`src/rtl/rpsc_seq_ctrl.sv`:
```
// rpsc_seq_ctrl: RF protection chain power-up sequencer and fault latch.
// Optional macro RPSC_FIRST_FAULT_EN adds the first_fault capture output.
module rpsc_seq_ctrl #(
  parameter int DWELL_CYCLES   = 1000,
  parameter int TIMEOUT_CYCLES = 4000,
  parameter int CNT_W          = 16
) (
  input  logic       clk,
  input  logic       reset,
  input  logic       start,
  input  logic       stop,
  input  logic       fault_reset,
  input  logic       g2_ok_b,
  input  logic       dr_amp_ok_b,
  input  logic       ca_ok_b,
  input  logic       anode_ok_b,
  input  logic [4:0] fault_in,
  output logic       g1_on_b,
  output logic       dr_amp_on_b,
  output logic       ca_on_b,
  output logic       anode_on_b,
  output logic [5:0] ff_latch,
  output logic       alarm_b,
  output logic [2:0] state,
  output logic       rf_ready
`ifdef RPSC_FIRST_FAULT_EN
  ,
  output logic [2:0] first_fault
`endif
);
  typedef enum logic [2:0] {
    S_IDLE  = 3'd0,
    S_G1    = 3'd1,
    S_DR    = 3'd2,
    S_CA    = 3'd3,
    S_ANODE = 3'd4,
    S_RUN   = 3'd5,
    S_TRIP  = 3'd6
  } state_t;
  localparam logic [CNT_W-1:0] L_DW  = CNT_W'(DWELL_CYCLES - 1);
  localparam logic [CNT_W-1:0] L_TO1 = CNT_W'(TIMEOUT_CYCLES - 1);
  localparam logic [CNT_W-1:0] L_TO  = CNT_W'(TIMEOUT_CYCLES);
  localparam logic [CNT_W-1:0] L_ONE = CNT_W'(1);
  state_t           r_state, w_nxt;
  logic [CNT_W-1:0] r_cnt;
  logic [5:0]       r_ff, w_ff_nxt;
  logic [3:0]       r_en_b;
  logic             r_alarm_b, r_ready, r_armed;
  logic             w_fault, w_stage_ok, w_tmo, w_run_bad, w_clr, w_go, w_adv;
  always_comb begin
    w_fault    = |fault_in;
    w_stage_ok = (r_state == S_DR) ? !dr_amp_ok_b : (r_state == S_CA) ? !ca_ok_b : !anode_ok_b;
    w_tmo      = (r_state inside {S_DR, S_CA, S_ANODE}) && !w_stage_ok && (r_cnt >= L_TO1);
    w_run_bad  = (r_state == S_RUN) && (g2_ok_b || dr_amp_ok_b || ca_ok_b || anode_ok_b);
    w_clr      = (r_state inside {S_IDLE, S_TRIP}) && fault_reset && !w_fault;
    w_ff_nxt   = w_clr ? 6'd0 : (r_ff | {w_tmo || w_run_bad, fault_in});
    w_go       = start && !stop && !g2_ok_b && (r_ff == 6'd0) && !w_fault && r_armed;
    w_adv      = (r_cnt >= L_DW) && ((r_state == S_G1) || w_stage_ok);
    w_nxt      = r_state;
    // Priority among active stages: fault/timeout, then stop, then advance
    if (r_state == S_IDLE) w_nxt = w_go ? S_G1 : S_IDLE;
    else if (r_state == S_TRIP) w_nxt = w_clr ? S_IDLE : S_TRIP;
    else if (w_fault || w_tmo || w_run_bad) w_nxt = S_TRIP;
    else if (stop) w_nxt = S_IDLE;
    else if (w_adv && r_state != S_RUN) w_nxt = state_t'(r_state + 3'd1);
  end
  always_ff @(posedge clk or posedge reset) begin
    if (reset) begin
      r_state   <= S_IDLE;
      r_cnt     <= '0;
      r_ff      <= '0;
      r_alarm_b <= 1'b1;
      r_en_b    <= 4'hF;
      r_ready   <= 1'b0;
      r_armed   <= 1'b0;
    end else begin
      r_state   <= w_nxt;
      r_cnt     <= (w_nxt != r_state) ? '0 : (r_cnt == L_TO) ? r_cnt : r_cnt + L_ONE;
      r_ff      <= w_ff_nxt;
      r_alarm_b <= ~|w_ff_nxt;
      r_en_b[0] <= !(w_nxt inside {S_G1, S_DR, S_CA, S_ANODE, S_RUN});
      r_en_b[1] <= !(w_nxt inside {S_DR, S_CA, S_ANODE, S_RUN});
      r_en_b[2] <= !(w_nxt inside {S_CA, S_ANODE, S_RUN});
      r_en_b[3] <= !(w_nxt inside {S_ANODE, S_RUN});
      r_ready   <= (w_nxt == S_RUN);
      // Start must be seen low before it can launch a new sequence
      r_armed   <= (w_go || r_state == S_TRIP) ? 1'b0 : !start ? 1'b1 : r_armed;
    end
  end
  assign g1_on_b     = r_en_b[0];
  assign dr_amp_on_b = r_en_b[1];
  assign ca_on_b     = r_en_b[2];
  assign anode_on_b  = r_en_b[3];
  assign ff_latch    = r_ff;
  assign alarm_b     = r_alarm_b;
  assign state       = r_state;
  assign rf_ready    = r_ready;
`ifdef RPSC_FIRST_FAULT_EN
  logic [5:0] w_new;
  logic [2:0] w_first_idx, r_first;
  always_comb begin
    w_new       = w_ff_nxt & ~r_ff;
    w_first_idx = 3'd0;
    for (int i = 5; i >= 0; i--) if (w_new[i]) w_first_idx = 3'(i + 1);
  end
  always_ff @(posedge clk or posedge reset) begin
    if (reset) r_first <= 3'd0;
    else r_first <= w_clr ? 3'd0 : (r_first == 3'd0) ? w_first_idx : r_first;
  end
  assign first_fault = r_first;
`endif
endmodule

```
`config.mk`:
```
export PLATFORM = asap7
export DESIGN_NAME = rpsc_seq_ctrl
export DESIGN_NICKNAME = d
export VERILOG_FILES = /design/src/rtl/rpsc_seq_ctrl.sv
export SDC_FILE = /design/constraint.sdc
export NUM_CORES = 1
export LEC_CHECK = 0
export ABC_CLOCK_PERIOD_IN_PS = 462
export BUFFER_PORTS_ARGS = -buffer_cell BUFx2_ASAP7_75t_R
export CAP_MARGIN = 30
export CORE_UTILIZATION = 55
export CORNER = BC
export CTS_CLUSTER_DIAMETER = 30
export DETAILED_ROUTE_END_ITERATION = 12
export PLACE_DENSITY = 0.79
export SETUP_SLACK_MARGIN = 50.0
export SLEW_MARGIN = 5
export SYNTH_ARGS = -nofsm -noshare
export SYNTH_HDL_FRONTEND = slang
export SYNTH_SLANG_ARGS = --single-unit
export TNS_END_PERCENT = 5
```
`constraint.sdc`:
```
# times in ps, capacitances in fF
create_clock -name clk -period 462 [get_ports clk]
set_input_delay 69.3 -clock clk [delete_from_list [all_inputs] [get_ports clk]]
set_output_delay 69.3 -clock clk [all_outputs]
set_load 5 [all_outputs]
```
==> results of run 1 <==
-- cells in the final DEF (no fill, tap or decap), types with 2 or more instances in the layout --
master       instances
AND2x2              11
AND3x1              15
AND4x1               6
AND5x1               2
AO21x1              11
AO221x1              4
AO22x1               2
AOI211x1             2
AOI21x1              2
BUFx2               33
DFFASRHQNx1         32
INVx1               26
INVx2                2
NAND2x1              8
NOR2x1               6
OA211x2              2
OA21x2               7
OAI21x1             15
OR2x2                3
OR3x1                8
OR3x2                2
OR4x1                6
OR5x1                4
TIEHIx1             32
XNOR2x2              2
XOR2x2               6
-- metal layers --
layer / up-vias / share of wire, %
M1: 775 / -
M2: 1109 / 36
M3: 123 / 51
M4: 22 / 9.9
M5: 0 / 3.2
M6: 0 / 0
M7: - / 0
-- cells in the mapped netlist, drive strengths merged, types with 4 or more instances --
library cell | n | area share, %
DFFASRHQN | 32 | 43
INV | 28 | 4.5
AND3 | 16 | 5.1
OAI21 | 15 | 6.3
AND2 | 11 | 3.5
AO21 | 11 | 3.5
OR3 | 11 | 3.7
BUF | 9 | 3.0
NAND2 | 8 | 2.5
OA21 | 7 | 2.6
OR4 | 7 | 2.6
AND4 | 6 | 2.2
NOR2 | 6 | 1.9
XOR2 | 6 | 3.5
OR5 | 5 | 2.1
AO221 | 4 | 2.1
OR2 | 4 | 1.6
-- metrics by stage --
| step | instance area [µm²] | setup slack [ps] | utilization [%] |
|---|---|---|---|
| final | 32.9 | 161 | 66.3 |
| after global placement | 32.0 | 165 | 64.4 |
| after global routing | 32.9 | 153 | 66.3 |
| after detailed placement | 32.2 | 164 | 64.8 |
| after floorplan | 29.2 | 176 | - |
| after CTS | 32.9 | 162 | 66.3 |
-- path summary, 6_finish.rpt --
kind                                           from               endpoint  slack (ps)  cells after the start
worst min-delay path                          start    r_armed$_DFFE_PP0P_          43                      2
worst max-delay path             state[1]$_DFF_PP0_  r_cnt[15]$_DFFE_PP0P_         161                      8
max in group asynchronous                     reset    r_en_b[3]$_DFF_PP1_         332                      3
min in group asynchronous                     reset  r_cnt[13]$_DFFE_PP0P_          55                      2
worst max register to register   state[1]$_DFF_PP0_  r_cnt[15]$_DFFE_PP0P_         161                      8
worst min register to register  r_armed$_DFFE_PP0P_    r_armed$_DFFE_PP0P_          47                      1
-- critical path, cell delays in order, from the launching register on --
cell         delay, ps
DFFASRHQNx1         80
INVx1               20
AND2x2              22
AO22x1              22
AO221x1             34
OR4x1               34
AOI21x1              9
OA211x2             37
AND3x2              28
-- final cells by class --
cell class | instances | share of cell area, %
clock buffers | 6 | 1.82
clock inverters | 2 | 0.487
inverters | 28 | 3.81
multi-input cells | 129 | 41.4
flip-flops and latches | 32 | 36.8
well taps | 52 | 4.61
tie cells | 32 | 4.25
repair buffers | 29 | 6.82
-- flip-flops by register name, summed over array words and instances, names as in the netlist --
signal	cells
rf_ready	1
alarm_b	1
r_en_b	4
r_armed	1
ff_latch	6
state	3
r_cnt	16
-- power breakdown --
part | internal, mW | switching [mW]
Clock | 0.0317 | 0.0391
Combinational | 0.0331 | 0.0232
Sequential | 0.0934 | 0.0166
-- kinds of logic (layout without fill, tap and decap cells) --
group           after synthesis  after routing  share of synthesized area, %
simple gates                 76             76                          26.0
compound gates               45             45                          18.2
buf+inv                      37             65                          7.53
flops                        32             32                          43.5
xor+xnor                      8              8                          4.60
other cells                   1             32                         0.157
==> run summary, run 1 <==
leakage power: 17.7 nW
routed via count: 2,029
std cell rows: 26
Non-Filler Instances: 310
Max Freq: 3320 MHz
final clock skew: 4.01 ps
Buffers on Ports: 28
share of layout cells above drive strength 1: 29.8%
Final Setup Violations: 0
Post-CTS Hold Fix Bufs: 0
M3 Wirelength: 252 µm
Final Hold Vio Count: 0
relative slew slack: 62.2%
Placed Cells: 302
Peak VDD IR: 0.00266 V
Post-Syn Area per Cell: 0.140 µm²
Power Density: 7200 nW/µm²
worst hold margin: 42.6 ps
Area growth syn-to-layout: 18.0%
synthesis-stage register bit count: 32
Setup CP Type: reg2reg
1st-iter DRT viols: 68
CP arrival: 328 ps
Initial Util: 56.2%
Layout Nets: 271
largest net degree at the start of global routing: 20
Min-Delay Path Class: in2reg
M4 usage in global routing: 3.26%
Worst setup SP type: flop
routability cong.: 0.520
M2 Routed Length: 177 µm
RSZ-0062 raised after global routing: no
Wirelength per Cell: 1.60 µm
Synth async-reset ratio: 100%
WL M4: 49 µm
CTS tree: built
final WL: 495 µm
Final period util: 65.1%
Max clock buf depth: 2
minimum clock period after layout: 301 ps
M2 usage: 16.2%
Post-Syn Area: 27.9 µm²
Cell variety after synth: 33
Post-Route Setup TNS: 0 ps
multi-input logic area: 13.6 µm²
Final ANT Viol Nets: 0
outcome: complete, no violations
maxcap violations: 0
post-CTS setup buffer count: 0
Antenna Cells: 0
overall power: 0.237 mW
clock buffer count from CTS: 5
Horiz. Die Dim: 9.12 µm
DP Wirelength: 389 µm
GRT overflow: 0
vias in the first global route: 1,880
DRT Pass-1 Iters: 4
DRC: 0
htree depth: 2
PostCTS Resize Cnt: 0
worst slew pin tran: 121 ps
YS warnings: 1
Seq/Total Area, Yosys: 43.5%
die footprint: 83.2 µm²
I/O Pins: 29
Clk pin slew, worst setup/hold paths: 24 ps
first-pass GRT wire length: 827 µm
Synth Flop Type: DFFASRHQNx1
core area: 49.7 µm²
Syn Inst Count: 199
Filler cells: 263
clk sinks: 32
Reg area: 12.1 µm²
height of the die: 9.12 µm
CP required: 489 ps
clock insertion delay at the later pin of the skew report: 39 ps
worst-path fanout max: 16
crit end category: flop
root buffer cell: BUFx2
grt M3 use: 15.1%
Top Usage Layer GRT: M2
max-slew violations: 0
GRT Util Overall: 7.62%
vias per inst: 6.55
Note: power is estimated with default switching activity, not from simulation.
==> run 2, diff against run 1 <==
- ABC_CLOCK_PERIOD_IN_PS: 462 -> 295
- clock period: 462 -> 295 ps (I/O delays scaled with it)
==> run 2 against run 1 <==
Effect of this change:
- utilization increased by 3.7 points
- setup slack got worse by 130 ps
- design area increased by 5.5%
- worst hold slack got worse by 24 ps
- routed wire length increased by 1.4%
- clock power increased by 51%
- total power increased by 66%
- clock-buffer cell count increased by 1
- sequential power increased by 45%
- critical endpoint is now r_cnt[14]$_DFFE_PP0P_
- largest power group unchanged
==> run summary, run 2 (synthesis results as in run 1) <==
commonest non-fill, non-tap cell in the layout: BUFx2 (unchanged)
I/O Pins: 29 (unchanged)
die footprint: 83.2 µm² (unchanged)
Reg area: 12.1 µm² (unchanged)
Switching Power: 0.123 mW (was 0.0790 mW)
setup ws final: 34.4 ps (was 161 ps)
Initial Util: 56.2% (unchanged)
largest net degree at the start of global routing: 19 (was 20)
outcome: complete, no violations (unchanged)
Min-Delay Path Class: in2reg (unchanged)
max-slew violations: 0 (unchanged)
CP required: 320 ps (was 489 ps)
Wirelength per Cell: 1.52 µm (was 1.60 µm)
Place WS: 15.3 ps (was 164 ps)
routed via count: 2,079 (was 2,029)
fin util: 70.0% (was 66.3%)
DRT Pass-1 Iters: 3 (was 4)
CTS tree: built (unchanged)
clock power share: 27.0% (was 29.9%)
sequential share of power: 40.3% (was 46.4%)
GRT Util Overall: 7.91% (was 7.62%)
Horiz. Die Dim: 9.12 µm (unchanged)
Post-Route Setup TNS: 0 ps (unchanged)
Antenna Cells: 0 (unchanged)
Final ANT Viol Nets: 0 (unchanged)
Max Freq: 3840 MHz (was 3320 MHz)
GRT overflow: 0 (unchanged)
Power Density: 11,400 nW/µm² (was 7200 nW/µm²)
DRC: 0 (unchanged)
leakage power: 20.2 nW (was 17.7 nW)
Area growth syn-to-layout: 24.6% (was 18.0%)
crit end category: flop (unchanged)
dpl cell area: 33.0 µm² (was 32.2 µm²)
share of layout cells above drive strength 1: 35.8% (was 29.8%)
routability cong.: 0.537 (was 0.520)
height of the die: 9.12 µm (unchanged)
Clk pin slew, worst setup/hold paths: 23 ps (was 24 ps)
multi-input logic area: 13.8 µm² (was 13.6 µm²)
final std cell area, no fill: 34.7 µm² (was 32.9 µm²)
Int Power: 0.271 mW (was 0.158 mW)
worst slew pin tran: 121 ps (about the same)
CP arrival: 286 ps (was 328 ps)
Final period util: 88.3% (was 65.1%)
sw frac: 31.2% (was 33.3%)
Max clock buf depth: 2 (unchanged)
Peak VDD IR: 0.00363 V (was 0.00266 V)
maxcap violations: 0 (unchanged)
clk sinks: 32 (unchanged)
Most flops, register: r_cnt (unchanged)
Setup CP Type: reg2reg (unchanged)
htree depth: 2 (unchanged)
minimum clock period after layout: 261 ps (was 301 ps)
relative slew slack: 62.3% (was 62.2%)
Buffers on Ports: 28 (unchanged)
final WL: 502 µm (was 495 µm)
vias per inst: 6.28 (was 6.55)
Layout Nets: 292 (was 271)
Combinational Power Share: 32.7% (was 23.8%)
Worst setup SP type: flop (unchanged)
most frequent cells in the layout: BUFx2 (34), DFFASRHQNx1 (32), TIEHIx1 (32) (was BUFx2 (33), DFFASRHQNx1 (32), TIEHIx1 (32))
vias in the first global route: 1,946 (was 1,880)
Final Setup Violations: 0 (unchanged)
root buffer cell: BUFx2 (unchanged)
core area: 49.7 µm² (unchanged)
clock buffer count from CTS: 5 (unchanged)
final clock skew: 3.20 ps (was 4.01 ps)
Final Hold Vio Count: 0 (unchanged)
worst-path fanout max: 4 (was 16)
Largest register FFs: 16 (unchanged)
std cell rows: 26 (unchanged)
Post-CTS Hold Fix Bufs: 0 (unchanged)
1st-iter DRT viols: 22 (was 68)
DP Wirelength: 383 µm (was 389 µm)
clock insertion delay at the later pin of the skew report: 38 ps (was 39 ps)
RSZ-0062 raised after global routing: yes (was no)
first-pass GRT wire length: 857 µm (was 827 µm)
Filler cells: 286 (was 263)
## run 2: cell types whose count changed in the layout (fill, tap and decap cells not counted), sizes merged
cell and delta:
BUF +21, OA211 +1, INV -1
## run 2: per-layer routing
metal	track usage, %	vias to the layer above	share of wire (%)	routed length [µm]
M3	15.8	109	51	254
M6	0	0	0	0
M2	17.2	1134	36	180
M7	0	-	0	0
M1	-	820	-	-
M4	3.21	16	11	53
M5	2.55	0	2.8	14
## run 2: area by class of cell
type / instances / area share [%]
Inverter: 28 / 3.61
Multi-Input combinational cell: 130 / 39.6
Tie cell: 32 / 4.03
Timing Repair Buffer: 49 / 11.3
Clock buffer: 7 / 1.93
Tap cell: 52 / 4.36
Sequential cell: 32 / 34.9
Clock inverter: 1 / 0.210
## run 2: power by group through the flow
stage / registers, mW / logic [mW] / clock network (mW)
final: 0.159 / 0.129 / 0.107
after global routing: 0.160 / 0.135 / 0.113
after floorplan: 0.173 / 0.0764 / 0
after CTS: 0.158 / 0.127 / 0.108
after global placement: 0.172 / 0.103 / 0
after detailed placement: 0.173 / 0.103 / 0
## run 2: repair_timing
item	CTS	global route
pin swaps	5	6
resized for setup	0	2
gates cloned	1	0
setup endpoints to repair	19	18
setup buffers	9	1
## run 2: per-stage QoR
step	total power, mW	cells	hold WS, ps
floorplan	0.250	230	41.9
global placement	0.274	312	44.1
detailed placement	0.275	312	43.5
CTS	0.393	330	16.4
global route	0.408	331	16.8
finish	0.394	331	18.7
## run 2: path summary, 6_finish.rpt
check,startpoint,endpoint,slack [ps],depth (start not counted)
max,r_cnt[3]$_DFFE_PP0P_,r_cnt[14]$_DFFE_PP0P_,34,8
min,start,r_armed$_DFFE_PP0P_,19,2
max reg2reg,r_cnt[3]$_DFFE_PP0P_,r_cnt[14]$_DFFE_PP0P_,34,8
min reg2reg,r_armed$_DFFE_PP0P_,r_armed$_DFFE_PP0P_,47,1
max in group asynchronous,reset,ff_latch[3]$_DFF_PP0_,203,3
min in group asynchronous,reset,r_cnt[7]$_DFFE_PP0P_,30,2
## run 2: worst max-delay path, stage by stage (launching register included)
cell and delay [ps]:
DFFASRHQNx1 47, OR5x2 43, OR3x2 27, OR4x2 29, OR3x2 25, OR2x2 19, OR2x6 20, XOR2x2 23
AND2x2 14
==> run 3, diff against run 2 <==
- CORE_MARGIN: default -> 0.75
- CORE_UTILIZATION: 55 -> 50
- PLACE_DENSITY: 0.79 -> 0.73
==> run 3 against run 2 <==
Effect of this change:
- register-to-register slack worse by 8 ps
- critical path depth unchanged
- critical path type unchanged
- combinational power down 5%
- non-clock buffer count down 3
- worst hold slack worse by 5.3 ps
- sequential share of layout area up 0.36 points
==> run summary, run 3 (synthesis results as in run 1) <==
Worst Reg-to-Reg Cells: 8 (unchanged)
vias per inst: 6.45 (was 6.28)
htree depth: 2 (unchanged)
routed via count: 2,129 (was 2,079)
reg2reg end: r_cnt[14]$_DFFE_PP0P_ (unchanged)
Wirelength per Cell: 1.55 µm (was 1.52 µm)
Layout Nets: 289 (was 292)
Worst setup SP type: flop (unchanged)
DRC: 0 (unchanged)
RSZ-0062 raised after global routing: yes (unchanged)
GRT overflow: 0 (unchanged)
clock buffer count from CTS: 5 (unchanged)
die footprint: 80.4 µm² (was 83.2 µm²)
Max clock buf depth: 2 (unchanged)
largest net degree at the start of global routing: 19 (unchanged)
Min-Delay Path Class: in2reg (unchanged)
CTS tree: built (unchanged)
Setup CP Type: reg2reg (unchanged)
WL M4: 50 µm (was 53 µm)
Antenna Cells: 0 (unchanged)
final clock skew: 4.32 ps (was 3.20 ps)
crit end category: flop (unchanged)
maxcap violations: 0 (unchanged)
std cell rows: 27 (was 26)
Largest register FFs: 16 (unchanged)
leakage power: 19.8 nW (was 20.2 nW)
routability cong.: 0.568 (was 0.537)
Final Hold Vio Count: 0 (unchanged)
relative slew slack: 62.2% (was 62.3%)
GRT Util Overall: 8.50% (was 7.91%)
I/O Pins: 29 (unchanged)
Horiz. Die Dim: 8.97 µm (was 9.12 µm)
Area growth syn-to-layout: 23.3% (was 24.6%)
1st-iter DRT viols: 20 (was 22)
height of the die: 8.97 µm (was 9.12 µm)
M2 Routed Length: 195 µm (was 180 µm)
crit path to: r_cnt[14]$_DFFE_PP0P_ (unchanged)
vias in the first global route: 1,944 (was 1,946)
DP Wirelength: 371 µm (was 383 µm)
outcome: complete, no violations (unchanged)
Post-Route Setup TNS: 0 ps (unchanged)
CP arrival: 296 ps (was 286 ps)
minimum clock period after layout: 269 ps (was 261 ps)
most frequent cells in the layout: BUFx2 (33), DFFASRHQNx1 (32), TIEHIx1 (32) (was BUFx2 (34), DFFASRHQNx1 (32), TIEHIx1 (32))
max-slew violations: 0 (unchanged)
Peak VDD IR: 0.00315 V (was 0.00363 V)
Worst Setup SP: r_cnt[2]$_DFFE_PP0P_ (was r_cnt[3]$_DFFE_PP0P_)
Clk pin slew, worst setup/hold paths: 27 ps (was 23 ps)
first-pass GRT wire length: 845 µm (was 857 µm)
Final ANT Viol Nets: 0 (unchanged)
DRT Pass-1 Iters: 2 (was 3)
core area: 54.3 µm² (was 49.7 µm²)
reg2reg start: r_cnt[2]$_DFFE_PP0P_ (was r_cnt[3]$_DFFE_PP0P_)
Initial Util: 51.3% (was 56.2%)
worst-path fanout max: 4 (unchanged)
Final period util: 91.2% (was 88.3%)
clk sinks: 32 (unchanged)
Power Density: 11,200 nW/µm² (was 11,400 nW/µm²)
M3 Wirelength: 253 µm (was 254 µm)
Max Freq: 3720 MHz (was 3840 MHz)
Most flops, register: r_cnt (unchanged)
commonest non-fill, non-tap cell in the layout: BUFx2 (unchanged)
worst slew pin tran: 121 ps (about the same)
Buffers on Ports: 28 (unchanged)
clock insertion delay at the later pin of the skew report: 40 ps (was 38 ps)
root buffer cell: BUFx2 (unchanged)
final WL: 511 µm (was 502 µm)
overall power: 0.384 mW (was 0.394 mW)
share of layout cells above drive strength 1: 35.5% (was 35.8%)
CP required: 322 ps (was 320 ps)
Final Setup Violations: 0 (unchanged)
R2R setup slack: 26 ps (was 34 ps)
==> run 3: cell types whose count changed in the layout (fill, tap and decap cells not counted), sizes merged <==
cell	change
BUF	-5
INV	+2
==> run 3: area by class of cell <==
type | instances | area (µm²)
fill | 322 | 19.9
clock inverter | 3 | 0.277
inverter | 28 | 1.25
tap | 54 | 1.57
multi-input combinational | 130 | 13.8
clock buffer | 5 | 0.365
tie | 32 | 1.40
timing repair buffer | 46 | 3.62
sequential | 32 | 12.1
==> run 3: layer usage <==
layer	GRT usage, %	part of all wire, %	up-vias
M7	0	0	-
M6	0	0	0
M5	2.59	2.2	0
M4	2.83	9.8	16
M3	17.3	50	117
M2	18.7	38	1182
M1	-	-	814
==> run 3: power by group <==
| group | switching (mW) | internal, mW | leakage (nW) |
|---|---|---|---|
| clock | 0.0678 | 0.0305 | 0.429 |
| combinational | 0.0540 | 0.0688 | 15.7 |
| sequential | 0.0160 | 0.147 | 3.62 |
| total | 0.138 | 0.247 | 19.8 |
==> run 3: repair_timing <==
action                                  in CTS  in global routing
setup buffers                                6                  0
endpoints found under the setup margin      18                 19
gates resized for setup                      1                  2
cloned                                       1                  0
hold buffers                                 0                  0
pin swaps                                    5                  4
==> run 3: worst min path at each step <==
stage                             start                  end  cells after the start
floorplan           r_armed$_DFFE_PP0P_  r_armed$_DFFE_PP0P_                      1
global placement    r_armed$_DFFE_PP0P_  r_armed$_DFFE_PP0P_                      1
finish                            start  r_armed$_DFFE_PP0P_                      2
detailed placement  r_armed$_DFFE_PP0P_  r_armed$_DFFE_PP0P_                      1
CTS                               start  r_armed$_DFFE_PP0P_                      2
global route                      start  r_armed$_DFFE_PP0P_                      2
==> run 3: per-stage QoR <==
step           cells  worst slack [ps]  util (%)  cell area (µm²)  hold WS [ps]
2_1_floorplan    230              9.50         -             29.2          41.9
6_report         330              26.0      63.3             34.4          13.4
3_5_place_dp     315              16.4      60.9             33.1          43.2
5_1_grt          330              21.1      63.3             34.4          11.9
3_3_place_gp     315              18.4      60.9             33.1          44.1
4_1_cts          330              25.0      63.3             34.4          12.9
==> run 3: worst max-delay path, stage by stage (launching register included) <==
cell and delay [ps]:
DFFASRHQNx1 55, OR5x2 43, OR3x2 27, OR4x2 29, OR3x2 25, OR2x2 19
OR2x6 20, XOR2x2 23, AND2x2 14
